### config.mk
export PLATFORM = ihp-sg13g2
export DESIGN_NAME = neo_pixel_strand_controller_param
export DESIGN_NICKNAME = d
export VERILOG_FILES = /design/src/rtl/neo_pixel_strand_controller_param.sv
export SDC_FILE = /design/constraint.sdc
export NUM_CORES = 1
export LEC_CHECK = 0
export ABC_AREA = 1
export BUFFER_PORTS_ARGS = -buffer_cell sg13g2_buf_2
export CORE_ASPECT_RATIO = 1.2
export CORE_MARGIN = 24
export CORE_UTILIZATION = 61
export DETAILED_ROUTE_END_ITERATION = 8
export GPL_TIMING_DRIVEN = 0
export PLACE_DENSITY = 0.94
export REMOVE_ABC_BUFFERS = 1
export SLEW_MARGIN = 5
export SYNTH_ARGS = -nofsm -noshare
export SYNTH_HDL_FRONTEND = slang
export SYNTH_SLANG_ARGS = --single-unit
### constraint.sdc
create_clock -name clock -period 2.2 [get_ports clock]
set_clock_uncertainty 0.2 [all_clocks]
set_input_delay 0.22 -clock clock [delete_from_list [all_inputs] [get_ports clock]]
set_output_delay 0.22 -clock clock [all_outputs]
set_load 0.01 [all_outputs]
### src/rtl/neo_pixel_strand_controller_param.sv
// Byte-loaded pixel buffer serialised onto a WS2812-style one-wire line; first neo_data rise 1 cycle after send_it.
// Frame = N*TBIT bit cycles + RESET_CYCLES latch gap; load_color/send_it accepted only in IDLE, otherwise dropped.
module neo_pixel_strand_controller_param #(
  parameter int NUM_PIXELS   = 8,
  parameter int NUM_CHANNELS = 3,
  parameter int T0H          = 35,
  parameter int T1H          = 80,
  parameter int TBIT         = 125,
  parameter int RESET_CYCLES = 5000,
  localparam int PIW = (NUM_PIXELS > 1) ? $clog2(NUM_PIXELS) : 1
) (
  input  logic           clock,
  input  logic           reset,
  input  logic           load_color,
  input  logic [PIW-1:0] pixel_index,
  input  logic [1:0]     color_index,
  input  logic [7:0]     color_level,
  input  logic           send_it,
  output logic           neo_data,
  output logic           ready_to_load,
  output logic           ready_to_send,
  output logic           begin_send,
  output logic           done_send,
  output logic           done_wait
);

  localparam int NBYTES = NUM_PIXELS * NUM_CHANNELS;
  localparam int NBITS  = NBYTES * 8;
  localparam int CW     = $clog2(TBIT);
  localparam int BW     = $clog2(NBITS + 1);
  localparam int WW     = (RESET_CYCLES > 1) ? $clog2(RESET_CYCLES) : 1;

  localparam logic [CW-1:0] C_LAST = CW'(TBIT - 1);
  localparam logic [CW-1:0] C_T0H  = CW'(T0H);
  localparam logic [CW-1:0] C_T1H  = CW'(T1H);
  localparam logic [BW-1:0] B_LAST = BW'(NBITS - 1);
  localparam logic [WW-1:0] W_LAST = WW'(RESET_CYCLES - 1);

  localparam logic [1:0] S_IDLE = 2'd0;
  localparam logic [1:0] S_SEND = 2'd1;
  localparam logic [1:0] S_WAIT = 2'd2;

  logic [1:0]       r_state;
  logic [NBITS-1:0] r_frame;
  logic [NBITS-1:0] r_shift;
  logic [CW-1:0]    r_cyc;
  logic [BW-1:0]    r_bit;
  logic [WW-1:0]    r_wait;
  logic             r_neo;
  logic             r_begin;
  logic             r_done_send;
  logic             r_done_wait;

  logic             w_wr_en;
  logic [31:0]      w_wr_sel;
  logic [7:0]       w_level_rev;
  logic [NBITS-1:0] w_frame_n;
  logic [1:0]       w_state_n;
  logic [NBITS-1:0] w_shift_n;
  logic [CW-1:0]    w_cyc_n;
  logic [BW-1:0]    w_bit_n;
  logic [WW-1:0]    w_wait_n;
  logic             w_neo_n;

  // Byte j holds pixel j/NUM_CHANNELS, channel j%NUM_CHANNELS, stored bit-reversed so bit 0 leaves first.
  always_comb begin
    w_wr_en = (r_state == S_IDLE) && load_color &&
              (32'(pixel_index) < NUM_PIXELS) && (32'(color_index) < NUM_CHANNELS);
    w_wr_sel = 32'(pixel_index) * NUM_CHANNELS + 32'(color_index);
    w_level_rev = '0;
    for (int i = 0; i < 8; i++) w_level_rev[i] = color_level[7-i];
    w_frame_n = r_frame;
    for (int j = 0; j < NBYTES; j++) begin
      if (w_wr_en && (w_wr_sel == 32'(j))) w_frame_n[j*8 +: 8] = w_level_rev;
    end
  end

  always_comb begin
    w_state_n = r_state;
    w_shift_n = r_shift;
    w_cyc_n   = r_cyc;
    w_bit_n   = r_bit;
    w_wait_n  = r_wait;
    case (r_state)
      S_IDLE: begin
        if (send_it) begin
          w_state_n = S_SEND;
          w_cyc_n   = '0;
          w_bit_n   = '0;
          w_shift_n = w_frame_n;
        end
      end
      S_SEND: begin
        if (r_cyc == C_LAST) begin
          w_cyc_n   = '0;
          w_shift_n = r_shift >> 1;
          if (r_bit == B_LAST) begin
            w_state_n = S_WAIT;
            w_wait_n  = '0;
          end else begin
            w_bit_n = r_bit + 1'b1;
          end
        end else begin
          w_cyc_n = r_cyc + 1'b1;
        end
      end
      S_WAIT: begin
        if (r_wait == W_LAST) w_state_n = S_IDLE;
        else                  w_wait_n  = r_wait + 1'b1;
      end
      default: w_state_n = S_IDLE;
    endcase
    // Line level is computed from next-state so neo_data leaves a flop and cannot glitch.
    w_neo_n = (w_state_n == S_SEND) && (w_cyc_n < (w_shift_n[0] ? C_T1H : C_T0H));
  end

  always_ff @(posedge clock or negedge reset) begin
    if (!reset) begin
      r_state     <= S_IDLE;
      r_frame     <= '0;
      r_shift     <= '0;
      r_cyc       <= '0;
      r_bit       <= '0;
      r_wait      <= '0;
      r_neo       <= 1'b0;
      r_begin     <= 1'b0;
      r_done_send <= 1'b0;
      r_done_wait <= 1'b0;
    end else begin
      r_state     <= w_state_n;
      r_frame     <= w_frame_n;
      r_shift     <= w_shift_n;
      r_cyc       <= w_cyc_n;
      r_bit       <= w_bit_n;
      r_wait      <= w_wait_n;
      r_neo       <= w_neo_n;
      r_begin     <= (r_state == S_IDLE) && (w_state_n == S_SEND);
      r_done_send <= (r_state == S_SEND) && (w_state_n == S_WAIT);
      r_done_wait <= (w_state_n == S_WAIT) && (w_wait_n == W_LAST);
    end
  end

  assign neo_data      = r_neo;
  assign begin_send    = r_begin;
  assign done_send     = r_done_send;
  assign done_wait     = r_done_wait;
  assign ready_to_load = (r_state == S_IDLE);
  assign ready_to_send = (r_state == S_IDLE);

endmodule

# After elaboration in Yosys (flattened, before gate mapping)
# Cells that the tools add are included.
[op_classes]
n_reduce_logical = 35
mul = 1
add_sub_neg = 4
muxes = 44
n_lt_le_gt_ge = 2
eq_ne = 34
[ops]
columns = ["operator", "count"]
rows = [
  ["192-bit two-way mux", 2],
  ["192-bit case mux with 2 select lines", 1],
  ["8-bit two-way mux", 27],
  ["6-bit by 4-bit == test with 1-bit output, second input constant", 8],
  ["6-bit by 5-bit == test with 1-bit output, second input constant", 8],
  ["13-bit two-way mux", 3],
  ["32-bit zero test", 1],
  ["1-bit logical AND", 30],
  ["13-bit == test, second input constant", 2],
  ["13-bit case mux with 2 select lines", 1],
  ["6-bit by 3-bit == test with 1-bit output, second input constant", 4],
  ["7-bit two-way mux", 3],
  ["8-bit case mux with 2 select lines", 1],
  ["7-bit case mux with 2 select lines", 1],
  ["13-bit by 1-bit adder with 13-bit output, second input constant", 1],
  ["6-bit by 2-bit == test with 1-bit output, second input constant", 2],
  ["8-bit by 1-bit adder with 8-bit output, second input constant", 1],
  ["8-bit == test, second input constant", 1],
  ["2-bit two-way mux", 4],
  ["7-bit by 1-bit adder with 7-bit output, second input constant", 1],
  ["7-bit == test, second input constant", 1],
  ["7-bit < comparator", 1],
  ["5-bit by 2-bit adder with 6-bit output", 1],
  ["6-bit by 1-bit == test with 1-bit output, second input constant", 1],
  ["other kinds (10)", 14],
]
[totals]
in_bits = 17
register_bits = 418
out_inout_bits = 6
word_cells = 131

# Depth between registers and ports, before layout
# Gate-level depths: netlist of the first run.
[depth]
word_depth = 10
depth_mapped = 18
depth_no_buf = 16

# Worst setup path before layout of the first run
# OpenSTA, ideal clock, no wires.
[synth_path]
kind = "in2reg"
from = "input port pixel_index[1]"
to = "register r_shift[152]"
arrival_ns = 1.510
required_ns = 1.881
cell_stages = 14
setup_slack_ns = 0.371
n_path_buf = 3
setup_ns = 0.119
cell_sequence = "buf_8 xnor2_1 nand2_1 nand3b_1 buf_8 xnor2_1 inv_1 nand3_1 nor2_2 nand2_2 buf_8 o21ai_1 nand2_1 nand2_1"
[synth_via]
elab_chain_len = 7
[synth_lines]
columns = ["element", "line", "rtl"]
rows = [
  ["start: declaration", "15", "input logic [PIW-1:0] pixel_index,"],
  ["3-bit by 2-bit multiplier with 5-bit output", "69", "w_wr_sel = 32'(pixel_index) * NUM_CHANNELS + 32'(color_index);"],
  ["5-bit by 2-bit adder with 6-bit output", "69", ""],
  ["6-bit by 5-bit == test with 1-bit output", "74", "if (w_wr_en && (w_wr_sel == 32'(j))) w_frame_n[j*8 +: 8] = w_level_rev;"],
  ["1-bit logical AND", "74", ""],
  ["8-bit two-way mux", "74", ""],
  ["named net w_frame_n[152]", "57", "logic [NBITS-1:0] w_frame_n;"],
  ["192-bit two-way mux", "86", "if (send_it) begin"],
  ["192-bit case mux with 2 select lines", "84", "case (r_state)"],
  ["end signal: assignment", "132", "r_shift <= w_shift_n;"],
  ["end: declaration", "45", "logic [NBITS-1:0] r_shift;"],
]
# The timed path passes the listed nets, and every way through them passes these cells. The select of a mux whose other input is x is not followed.
# A chain may end at the register's enable or synchronous reset.

# Worst setup path in the final report of the first run
[layout_path]
from = "input port pixel_index[0]"
to = "register r_shift[149]"
# Same word-level chain as after synthesis.

==> results.md, run 1 <==
* DR DRC count at 0
* Area Growth Syn to Fin at 13.9%
* Total number of vias at 17314
* Status: finished with violations
* Initial antenna violation count at 0
* Max VDD drop at 4780 µV
* Net count, final at a little over 2000
* Worst slew margin at 0.807
* Sequential share of the synthesized area at 0.640
* DRT antenna net count at 0
* Largest net degree at the start of global routing at 9
* Placed inst area at roughly 33000 µm²
* Metal4 Track Usage GR at 0.0579
* Failing checks: setup timing
* Worst hold stages at 2
* Max Cap Viol at 0
* Yosys Warn Count at 1
* Worst Path Max Fanout at 8
* Pins over their fanout limit at 0
* # Taps at 0
* Gpl congestion at 0.480
* Die height at 299 µm
* Tcrit/Tclk final at 1.07
* Layer with the highest usage: Metal2
* Num rows at 65
* Min-Delay Endpoint: r_frame[14]
* Top cell type's share of synthesized area at 0.640
* Clock buffer depth at 3
* Lkg Pwr at 1260 nW
* Yosys reg bits at 418
* Buffers added on ports at 22
* Worst r2r src: r_state[0]
* Initial core utilization at 0.623
* CTS tree: built
* Critical path arrival at approximately 2.4 ns
* Power Internal at 14.3 mW
* # IOs at 23
* Clk root buf: buf_8
* Worst R2R Setup Slack at -0.12 ns
* Metal2 Use GR at 0.370
* Drt pass-1 iters at 6
* Avg WL per Cell at around 45 µm
* Detailed Place HPWL at 46900 µm
* Tmin final at approximately 2.4 ns
* Syn Std Cell Area at 32000 µm²
* Top post-synthesis cells by area: dfrbpq_1 (64%), nand2_1 (13%), a22oi_1 (6.5%)
* Hold Crit Class: flop to flop
* Max-slew violations at 0
* Critical path required time at about 2.2 ns
* Final setup vio count at 56
* Hold path start: r_frame[14]
* Clock share of power at 0.377
* Critical Path Sink Type: flop
* Drt total wl at 91500 µm
* Sequential power share at 0.603
* Clk pin slew, worst setup/hold paths at ~0.03 ns
* PnR worst setup slack at -0.155 ns
* End of the worst register-to-register path: r_shift[18]
* Grt total ovfl at 0
* Pwr dens at 466 nW/µm²
* # clock sinks at around 420
* Diode count at 0
* Worst-skew pair later-pin latency at between 0.3 and 0.4 ns
* Cell count after synthesis at 1763
* Via density at 8.53
* Chip Width at between 200 and 300 µm
* Switch Pwr at around 2.6 mW
* First-pass GRT wire length at 127000 µm
* Netlist cell types at 32
* Worst-Margin Slew at 0.484 ns
* Reg2Reg Depth at 13
* Switching Fraction at 0.155
* WHS at 0.0945 ns
* Global Route Metal3 Usage at 0.177
* Initial DRC Count at roughly 2400
* Maximum clock frequency at 425 MHz
* Area leader, netlist: dfrbpq_1
* Combinational fraction of design power at 0.020
* Hold violation total from the final report at 0
* Total track usage at 0.145
* Layout cell share with drive strength beyond 1 at 0.0946
* Fillers at 1786
* Startpoint Class: input pin
* Die ar. at 76800 µm²
* Crit path kind: input pin to flop
* Avg Inst Size Synth at 18.1 µm²
* CTS H-tree depth at 3
* Vias in the first global route at 15824
* Final Instance Area at 36400 µm²
* Core Box Area at 51300 µm²
* Num CTS Buffers at 62
[state kept, by name, summed over array words and instances (netlist names)]
| signal | cells |
|---|---|
| r_state | 2 |
| r_wait | 13 |
| r_shift | 192 |
| r_cyc | 7 |
| begin_send | 1 |
| r_bit | 8 |
| done_wait | 1 |
| neo_data | 1 |
| done_send | 1 |
| r_frame | 192 |
[power groups by stage]
stage          clock [mW]  sequential [mW]  combinational, mW
2_1_floorplan           0             10.3             0.0672
5_1_grt              6.53             10.2              0.347
3_5_place_dp            0             10.3              0.279
3_3_place_gp            0             10.5              0.213
4_1_cts              6.22             10.2              0.301
6_report             6.40             10.2              0.338
[metrics by stage]
stage,setup WS (ns),power (mW),instances,TNS (ns),utilization
after global routing,-0.218,17.1,2030,-5.97,0.710
after detailed placement,-0.582,10.6,1926,-51.29,0.642
after CTS,0.00227,16.8,2012,0,0.704
after global placement,-13.12,10.7,1667,-3879.12,0.606
final,-0.155,17.0,2030,-3.06,0.710
after floorplan,-6.90,10.4,1645,-1394.11,-
[how the worst max path moves through the flow]
stage / from / to / slack [ns] / depth (start not counted)
2_1_floorplan: r_cyc[0] / begin_send / -6.90 / 9
3_3_place_gp: r_cyc[0] / neo_data / -13.12 / 13
3_5_place_dp: r_cyc[0] / r_shift[132] / -0.58 / 18
4_1_cts: r_cyc[0] / done_wait / 0.002 / 15
5_1_grt: r_bit[0] / done_wait / -0.22 / 12
6_report: pixel_index[0] / r_shift[149] / -0.16 / 17
[synthesized netlist by cell type (all sizes together)]
master / count
nand2: 610
a221oi: 2
mux2: 16
or2: 1
nand3: 30
nand4: 2
nor4: 4
nor2: 40
xnor2: 6
and3: 1
buf: 118
nor2b: 9
nand2b: 16
a21o: 1
nor3: 6
o21ai: 184
a22oi: 193
nand3b: 2
a21oi: 21
and2: 11
xor2: 1
inv: 71
dfrbpq: 418
[metal layers]
layer | wire (µm) | vias to the layer above
Metal5 | 644 | -
Metal4 | 20300 | 113
Metal3 | 32200 | 2194
Metal2 | 38400 | 8205
Metal1 | - | 6802
[area by class of cell]
type	instances	area [µm²]	area share
sequential	418	20500	0.562
multi-input combinational	1156	10100	0.276
clock buffer	66	2800	0.0768
timing repair buffer	319	2680	0.0736
inverter	71	412	0.0113
[cell families (layout without fill, tap and decap cells)]
kind of cell	count (synthesis)	count (layout)	synth area share
and+or+nand+nor	732	732	0.175
DFF	418	418	0.640
buffers and inverters	189	456	0.0475
xor gates and xnor gates	7	7	0.00318
AOI/OAI and AO/OA	401	401	0.125
muxes	16	16	0.00908
[worst max-delay path: stages]
cell      delay [ns]
buf_2           0.13
nand2_2         0.11
inv_1           0.08
a21oi_2         0.07
nand2b_1        0.07
nand2_1         0.09
xnor2_1         0.15
inv_1           0.13
nand3_1         0.20
buf_1           0.16
nor2_2          0.09
nand2_2         0.06
buf_1           0.15
buf_1           0.21
o21ai_1         0.26
nand2_1         0.12
nand2_1         0.05
[placed cells by master (no fill, tap or decap), types with 8 or more instances in the layout]
cell           count
buf_4             12
buf_16            57
a22oi_1          193
inv_1             63
dlygate4sd3_1      8
buf_2             50
nand2b_1          14
nand3_1           30
mux2_1            16
dfrbpq_1         417
a21oi_1           19
and2_1            11
nor2_1            24
buf_8             16
nand2_1          585
nand2_2           25
buf_1            242
nor2_2            16
o21ai_1          184
[what timing repair did]
| action | in CTS | in global routing |
|---|---|---|
| gates resized for setup | 30 | 55 |
| endpoints found under the setup margin | 242 | 211 |
| hold buffers | 8 | 0 |
| setup buffers | 12 | 19 |
| hold endpoints to repair | 29 | 0 |
| pin swaps | 6 | 15 |
(Power assumes the default switching activity.)
==> inputs of run 2 (changes only) <==
- CORE_UTILIZATION: 61 -> 44
- CTS_CLUSTER_SIZE: not set -> 8
- MAX_ROUTING_LAYER: not set -> Metal4
- PLACE_DENSITY: 0.94 -> 0.74
==> results.md, run 2 (synthesis gave the netlist of run 1 again) <==
* Status: finished, final reports clean (was finished with violations)
* Global Route Metal3 Usage at 0.117 (was 0.177)
* Pins over their fanout limit at 0 (unchanged)
* Max VDD drop at 17100 µV (was 4780 µV)
* Initial DRC Count at 850 (was 2408)
* Tcrit/Tclk final at 0.946 (was 1.07)
* Metal4 Track Usage GR at 0.000169 (was 0.0579)
* PnR worst setup slack at 0.119 ns (was -0.155 ns)
* Critical path arrival at 2.04 ns (was 2.38 ns)
* Layer with the highest usage: Metal2 (unchanged)
* Setup WS pre-CTS at -0.519 ns (was -0.582 ns)
* Grt total ovfl at 0 (unchanged)
* Via density at 6.90 (was 8.53)
* DR DRC count at 0 (unchanged)
* Startpoint Class: input pin (unchanged)
* Fin util at 0.507 (was 0.710)
* Critical path required time at 2.16 ns (was 2.22 ns)
* Die ar. at 101000 µm² (was 76800 µm²)
* Largest net degree at the start of global routing at 9 (unchanged)
* Die height at 343 µm (was 299 µm)
* First-pass GRT wire length at 93600 µm (was 127000 µm)
* Detailed Place HPWL at 42600 µm (was 46900 µm)
* Largest registers: r_frame x192, r_shift x192, r_wait x13 (unchanged)
* CTS H-tree depth at 3 (unchanged)
* Worst r2r src: r_cyc[0] (was r_state[0])
* Worst hold stages at 4 (was 2)
* Worst Path Max Fanout at 8 (unchanged)
* Hold Crit Class: input pin to flop (was flop to flop)
* # IOs at 23 (unchanged)
* Metal4 routed WL at 2360 µm (was 20300 µm)
* Initial core utilization at 0.447 (was 0.623)
* Placed instance count at 1921 (was 1926)
* Fin cells at 2002 (was 2030)
* Largest stage delay, worst path at 0.22 ns (was 0.26 ns)
* Max Cap Viol at 0 (unchanged)
* CTS tree: built (unchanged)
* Vias in the first global route at 13735 (was 15824)
* # Taps at 0 (unchanged)
* Avg WL per Cell at 30.2 µm (was 45.1 µm)
* Layout cell share with drive strength beyond 1 at 0.0809 (was 0.0946)
* Max-slew violations at 0 (unchanged)
* Commonest non-fill, non-tap cell in the layout: nand2_1 (unchanged)
* Chip Width at 294 µm (was 257 µm)
* Critical-path cell list: buf_2, nand2_2, nand3_1, nand3b_1, xnor2_1, inv_1, nand3_1, inv_4, nand3_1, buf_1, buf_1, o21ai_1, nand2_1, nand2_1 (was buf_2, nand2_2, inv_1, a21oi_2, nand2b_1, nand2_1, xnor2_1, inv_1, nand3_1, buf_1, nor2_2, nand2_2, buf_1, buf_1, o21ai_1, nand2_1, nand2_1)
* Clock buffer depth at 3 (unchanged)
* Final setup vio count at 0 (was 56)
* Min-Delay Endpoint: r_cyc[0] (was r_frame[14])
* Diode count at 0 (unchanged)
* Worst-Margin Slew at 0.455 ns (was 0.484 ns)
* Crit path kind: input pin to flop (unchanged)
* Clk root buf: buf_16 (was buf_8)
* Cell mode on critical path: nand3_1
* Core Box Area at 71500 µm² (was 51300 µm²)
* Maximum clock frequency at 480 MHz (was 425 MHz)
* Net count, final at 2017 (was 2045)
* End of the worst register-to-register path: r_shift[87] (was r_shift[18])
* Metal2 Use GR at 0.200 (was 0.370)
* Area Growth Syn to Fin at 13.3% (was 13.9%)
* Buffers added on ports at 22 (unchanged)
* Pwr dens at 471 nW/µm² (was 466 nW/µm²)
* Gpl congestion at 0.545 (was 0.480)
* Worst slew margin at 0.819 (was 0.807)
* Most frequent cells in the layout: nand2_1 (589), dfrbpq_1 (418), buf_1 (233), a22oi_1 (193), o21ai_1 (184) (was nand2_1 (585), dfrbpq_1 (417), buf_1 (242), a22oi_1 (193), o21ai_1 (184))
* Initial antenna violation count at 0 (unchanged)
* Critical Path Sink Type: flop (unchanged)
* Worst R2R Setup Slack at 0.14 ns (was -0.12 ns)
* Reg2Reg Depth at 17 (was 13)
* Hold path start: send_it (was r_frame[14])
* DRT antenna net count at 0 (unchanged)
* Clk pin slew, worst setup/hold paths at 0.02 ns (was 0.03 ns)
* Fin Setup TNS at 0 ns (was -3.06 ns)
* Total number of vias at 13804 (was 17314)
* Lkg Pwr at 2450 nW (was 1260 nW)
* Hold violation total from the final report at 0 (unchanged)
* Drt pass-1 iters at 4 (was 6)
* Total track usage at 0.106 (was 0.145)
* WL Metal3 at 25900 µm (was 32200 µm)
* Drt total wl at 60400 µm (was 91500 µm)
* RSZ-0062 raised after global routing: yes
* Worst-skew pair later-pin latency at 0.28 ns (was 0.35 ns)
* Num rows at 77 (was 65)
* Total Power at 17.1 mW (was 17.0 mW)
* Num CTS Buffers at 62 (unchanged)
* Tmin final at 2.08 ns (was 2.36 ns)
* Slowest CP cell: nand3_1 (was o21ai_1)
* # clock sinks at 418 (unchanged)
* DRT Metal2 WL at 32100 µm (was 38400 µm)
==> run 2: cell types whose count changed in the layout (fill, tap and decap cells not counted), sizes merged <==
| cell | change |
|---|---|
| buf | -28 |
==> run 2: layout make-up <==
class	instances	area [µm²]
Fill cell	3787	35300
Sequential cell	418	20500
Multi-Input combinational cell	1156	10000
Clock buffer	66	2990
Timing Repair Buffer	291	2340
Inverter	71	408
==> run 2: worst max-delay path by stage <==
stage,slack [ns],cells after the start,startpoint,end
2_1_floorplan,-6.90,9,r_cyc[0],begin_send
6_report,0.12,14,pixel_index[1],r_shift[28]
3_3_place_gp,-13.65,9,r_cyc[0],begin_send
3_5_place_dp,-0.52,16,r_state[0],neo_data
5_1_grt,-0.02,17,r_cyc[0],r_shift[87]
4_1_cts,0.006,18,r_cyc[0],neo_data
==> run 2: critical path, delay by kind of cell <==
family | cells | cell delay [ns]
AO/OA/AOI/OAI | 1 | 0.17
AND/OR/NAND/NOR | 7 | 0.86
buffers and inverters | 5 | 0.62
XOR/XNOR | 1 | 0.16
==> run 2: power by group <==
group / internal [mW] / switching (mW) / total, mW
Clock: 4.36 / 2.19 / 6.54
Combinational: 0.0592 / 0.234 / 0.293
Sequential: 10.2 / 0 / 10.2
Total: 14.7 / 2.42 / 17.1
==> run 2: layer usage <==
layer / part of all wire / up-vias
Metal1: - / 6722
Metal2: 0.53 / 6698
Metal5: 0 / -
Metal3: 0.43 / 384
Metal4: 0.039 / 0
==> run 2: what timing repair did <==
| item | CTS | global route |
|---|---|---|
| pin swaps | 1 | 3 |
| hold endpoints to repair | 16 | 0 |
| hold buffers | 8 | 0 |
| setup buffers | 4 | 3 |
| cloned | 0 | 0 |
| resized for setup | 16 | 32 |
| endpoints found under the setup margin | 212 | 195 |
==> run 2: metrics by stage <==
| stage | hold WS, ns | instance area [µm²] |
|---|---|---|
| finish | 0.0397 | 36200 |
| global route | 0.0835 | 36200 |
| CTS | 0.00879 | 36100 |
| detailed placement | 0.0752 | 32900 |
| global placement | 0.0716 | 31100 |
| floorplan | 0.0615 | 30900 |
==> inputs of run 3 (changes only) <==
- RECOVER_POWER: not set -> 100
==> results.md, run 3 (synthesis gave the netlist of run 1 again) <==
* Hold violation total from the final report at 0 (unchanged)
* Max Cap Viol at 0 (unchanged)
* Max VDD drop at 17100 µV (about the same)
* Placed inst area at 32900 µm² (unchanged)
* Gpl congestion at 0.545 (unchanged)
* Tmin final at 2.08 ns (about the same)
* Worst-Margin Slew at 0.453 ns (was 0.455 ns)
* CTS H-tree depth at 3 (unchanged)
* Fin cells at 2002 (unchanged)
* Critical-path cell list: buf_2, nand2_2, nand3_1, nand3b_1, xnor2_1, inv_1, nand3_1, inv_4, nand3_1, buf_1, buf_1, o21ai_1, nand2_1, nand2_1 (unchanged)
* Largest registers: r_frame x192, r_shift x192, r_wait x13 (unchanged)
* Buffers added on ports at 22 (unchanged)
* Most frequent cells in the layout: nand2_1 (589), dfrbpq_1 (418), buf_1 (238), a22oi_1 (193), o21ai_1 (184) (was nand2_1 (589), dfrbpq_1 (418), buf_1 (233), a22oi_1 (193), o21ai_1 (184))
* Sequential power share at 0.600 (about the same)
* Num CTS Buffers at 62 (unchanged)
* Critical path required time at 2.16 ns (about the same)
* Tcrit/Tclk final at 0.945 (was 0.946)
* RSZ-0062 raised after global routing: yes (unchanged)
* Diode count at 0 (unchanged)
* Largest stage delay, worst path at 0.23 ns (was 0.22 ns)
* Hold path start: send_it (unchanged)
* Worst slew margin at 0.819 (about the same)
* Clk root buf: buf_16 (unchanged)
* Via density at 6.89 (was 6.90)
* Switch Pwr at 2.42 mW (about the same)
* Total number of vias at 13802 (was 13804)
* Detailed Place HPWL at 42600 µm (unchanged)
* Worst-skew pair later-pin latency at 0.28 ns (about the same)
* Clock buffer depth at 3 (unchanged)
* Chip Width at 294 µm (unchanged)
* Die ar. at 101000 µm² (unchanged)
* Startpoint Class: input pin (unchanged)
* Net count, final at 2017 (unchanged)
* Critical path arrival at 2.04 ns (about the same)
* Initial antenna violation count at 0 (unchanged)
* Worst r2r src: r_cyc[0] (unchanged)
* Core Box Area at 71500 µm² (unchanged)
* Area Growth Syn to Fin at 13.3% (about the same)
* Final Instance Area at 36200 µm² (about the same)
* Pwr dens at 472 nW/µm² (was 471 nW/µm²)
* Avg WL per Cell at 30.2 µm (about the same)
* Maximum clock frequency at 481 MHz (was 480 MHz)
* Cell mode on critical path: nand3_1 (unchanged)
* Clk pin slew, worst setup/hold paths at 0.02 ns (about the same)
* DR DRC count at 0 (unchanged)
* Power Internal at 14.7 mW (about the same)
* # clock sinks at 418 (unchanged)
* Total track usage at 0.106 (unchanged)
* Initial DRC Count at 897 (was 850)
* Die height at 343 µm (unchanged)
* Worst Path Max Fanout at 8 (unchanged)
* DRT antenna net count at 0 (unchanged)
* First-pass GRT wire length at 93600 µm (unchanged)
* Fillers at 3788 (was 3787)
* Layout cell share with drive strength beyond 1 at 0.0784 (was 0.0809)
* Initial core utilization at 0.447 (unchanged)
* Critical Path Sink Type: flop (unchanged)
* Clock share of power at 0.383 (about the same)
* Crit path kind: input pin to flop (unchanged)
* Switching Fraction at 0.142 (about the same)
* Hold Crit Class: input pin to flop (unchanged)
* Status: finished, final reports clean (unchanged)
* CTS tree: built (unchanged)
* Pins over their fanout limit at 0 (unchanged)
* Placed instance count at 1921 (unchanged)
* Combinational fraction of design power at 0.017 (about the same)
* Num rows at 77 (unchanged)
* Drt pass-1 iters at 4 (unchanged)
* Vias in the first global route at 13735 (unchanged)
* Grt total ovfl at 0 (unchanged)
* Commonest non-fill, non-tap cell in the layout: nand2_1 (unchanged)
* # Taps at 0 (unchanged)
* # IOs at 23 (unchanged)
* Lkg Pwr at 2450 nW (about the same)
* Drt total wl at 60400 µm (about the same)
* Worst setup path start: pixel_index[1] (unchanged)
* Max-slew violations at 0 (unchanged)
* Slowest CP cell: nand3_1 (unchanged)
* Largest net degree at the start of global routing at 9 (unchanged)
* Final setup vio count at 0 (unchanged)
[run 3: power groups by stage]
| stage | logic, mW | registers [mW] | clock network [mW] |
|---|---|---|---|
| after global routing | 0.317 | 10.2 | 6.80 |
| final | 0.293 | 10.2 | 6.54 |
| after global placement | 0.220 | 10.5 | 0 |
| after detailed placement | 0.283 | 10.3 | 0 |
| after CTS | 0.294 | 10.2 | 6.55 |
| after floorplan | 0.0672 | 10.3 | 0 |
[run 3: final timing paths]
path | to | slack, ns | cells past startpoint
min in group asynchronous | r_shift[6] | 0.37 | 3
max | r_shift[28] | 0.12 | 14
min | r_cyc[0] | 0.05 | 4
max in group asynchronous | r_shift[7] | 0.45 | 6
max reg2reg | r_shift[13] | 0.15 | 17
min reg2reg | r_bit[1] | 0.08 | 2
[run 3: area by class of cell]
class                   instances  area [µm²]  share of cell area
flip-flops and latches        418       20500               0.565
inverters                      71         408              0.0113
multi-input cells            1156       10000               0.277
clock buffers                  66        2990              0.0826
repair buffers                291        2330              0.0642
[run 3: repair_timing]
action	in CTS	in global routing
setup endpoints to repair	212	195
pin swaps	1	3
hold buffers	8	0
endpoints found under the hold margin	16	0
setup buffers	4	3
resized for setup	16	32
[run 3: per-stage QoR]
stage / setup TNS (ns) / setup slack [ns] / power, mW / utilization / hold WS (ns)
after floorplan: -1394.11 / -6.90 / 10.4 / - / 0.0615
after global placement: -4071.22 / -13.65 / 10.7 / 0.434 / 0.0716
after detailed placement: -60.43 / -0.519 / 10.6 / 0.460 / 0.0752
after CTS: 0 / 0.00603 / 17.1 / 0.505 / 0.00879
after global routing: -0.0718 / -0.0156 / 17.4 / 0.507 / 0.0835
final: 0 / 0.120 / 17.1 / 0.507 / 0.0479
[run 3: worst max-delay path: cells and delay by family]
kind	cells	cell delay (ns)
XOR/XNOR	1	0.16
buffers and inverters	5	0.62
AO/OA/AOI/OAI	1	0.17
AND/OR/NAND/NOR	7	0.87
[run 3: layer usage]
layer   GRT usage  up-vias  wire (µm)
Metal2      0.200     6673      31900
Metal4   0.000169        0       2550
Metal5          -        -          0
Metal1          -     6722          -
Metal3      0.117      407      25900
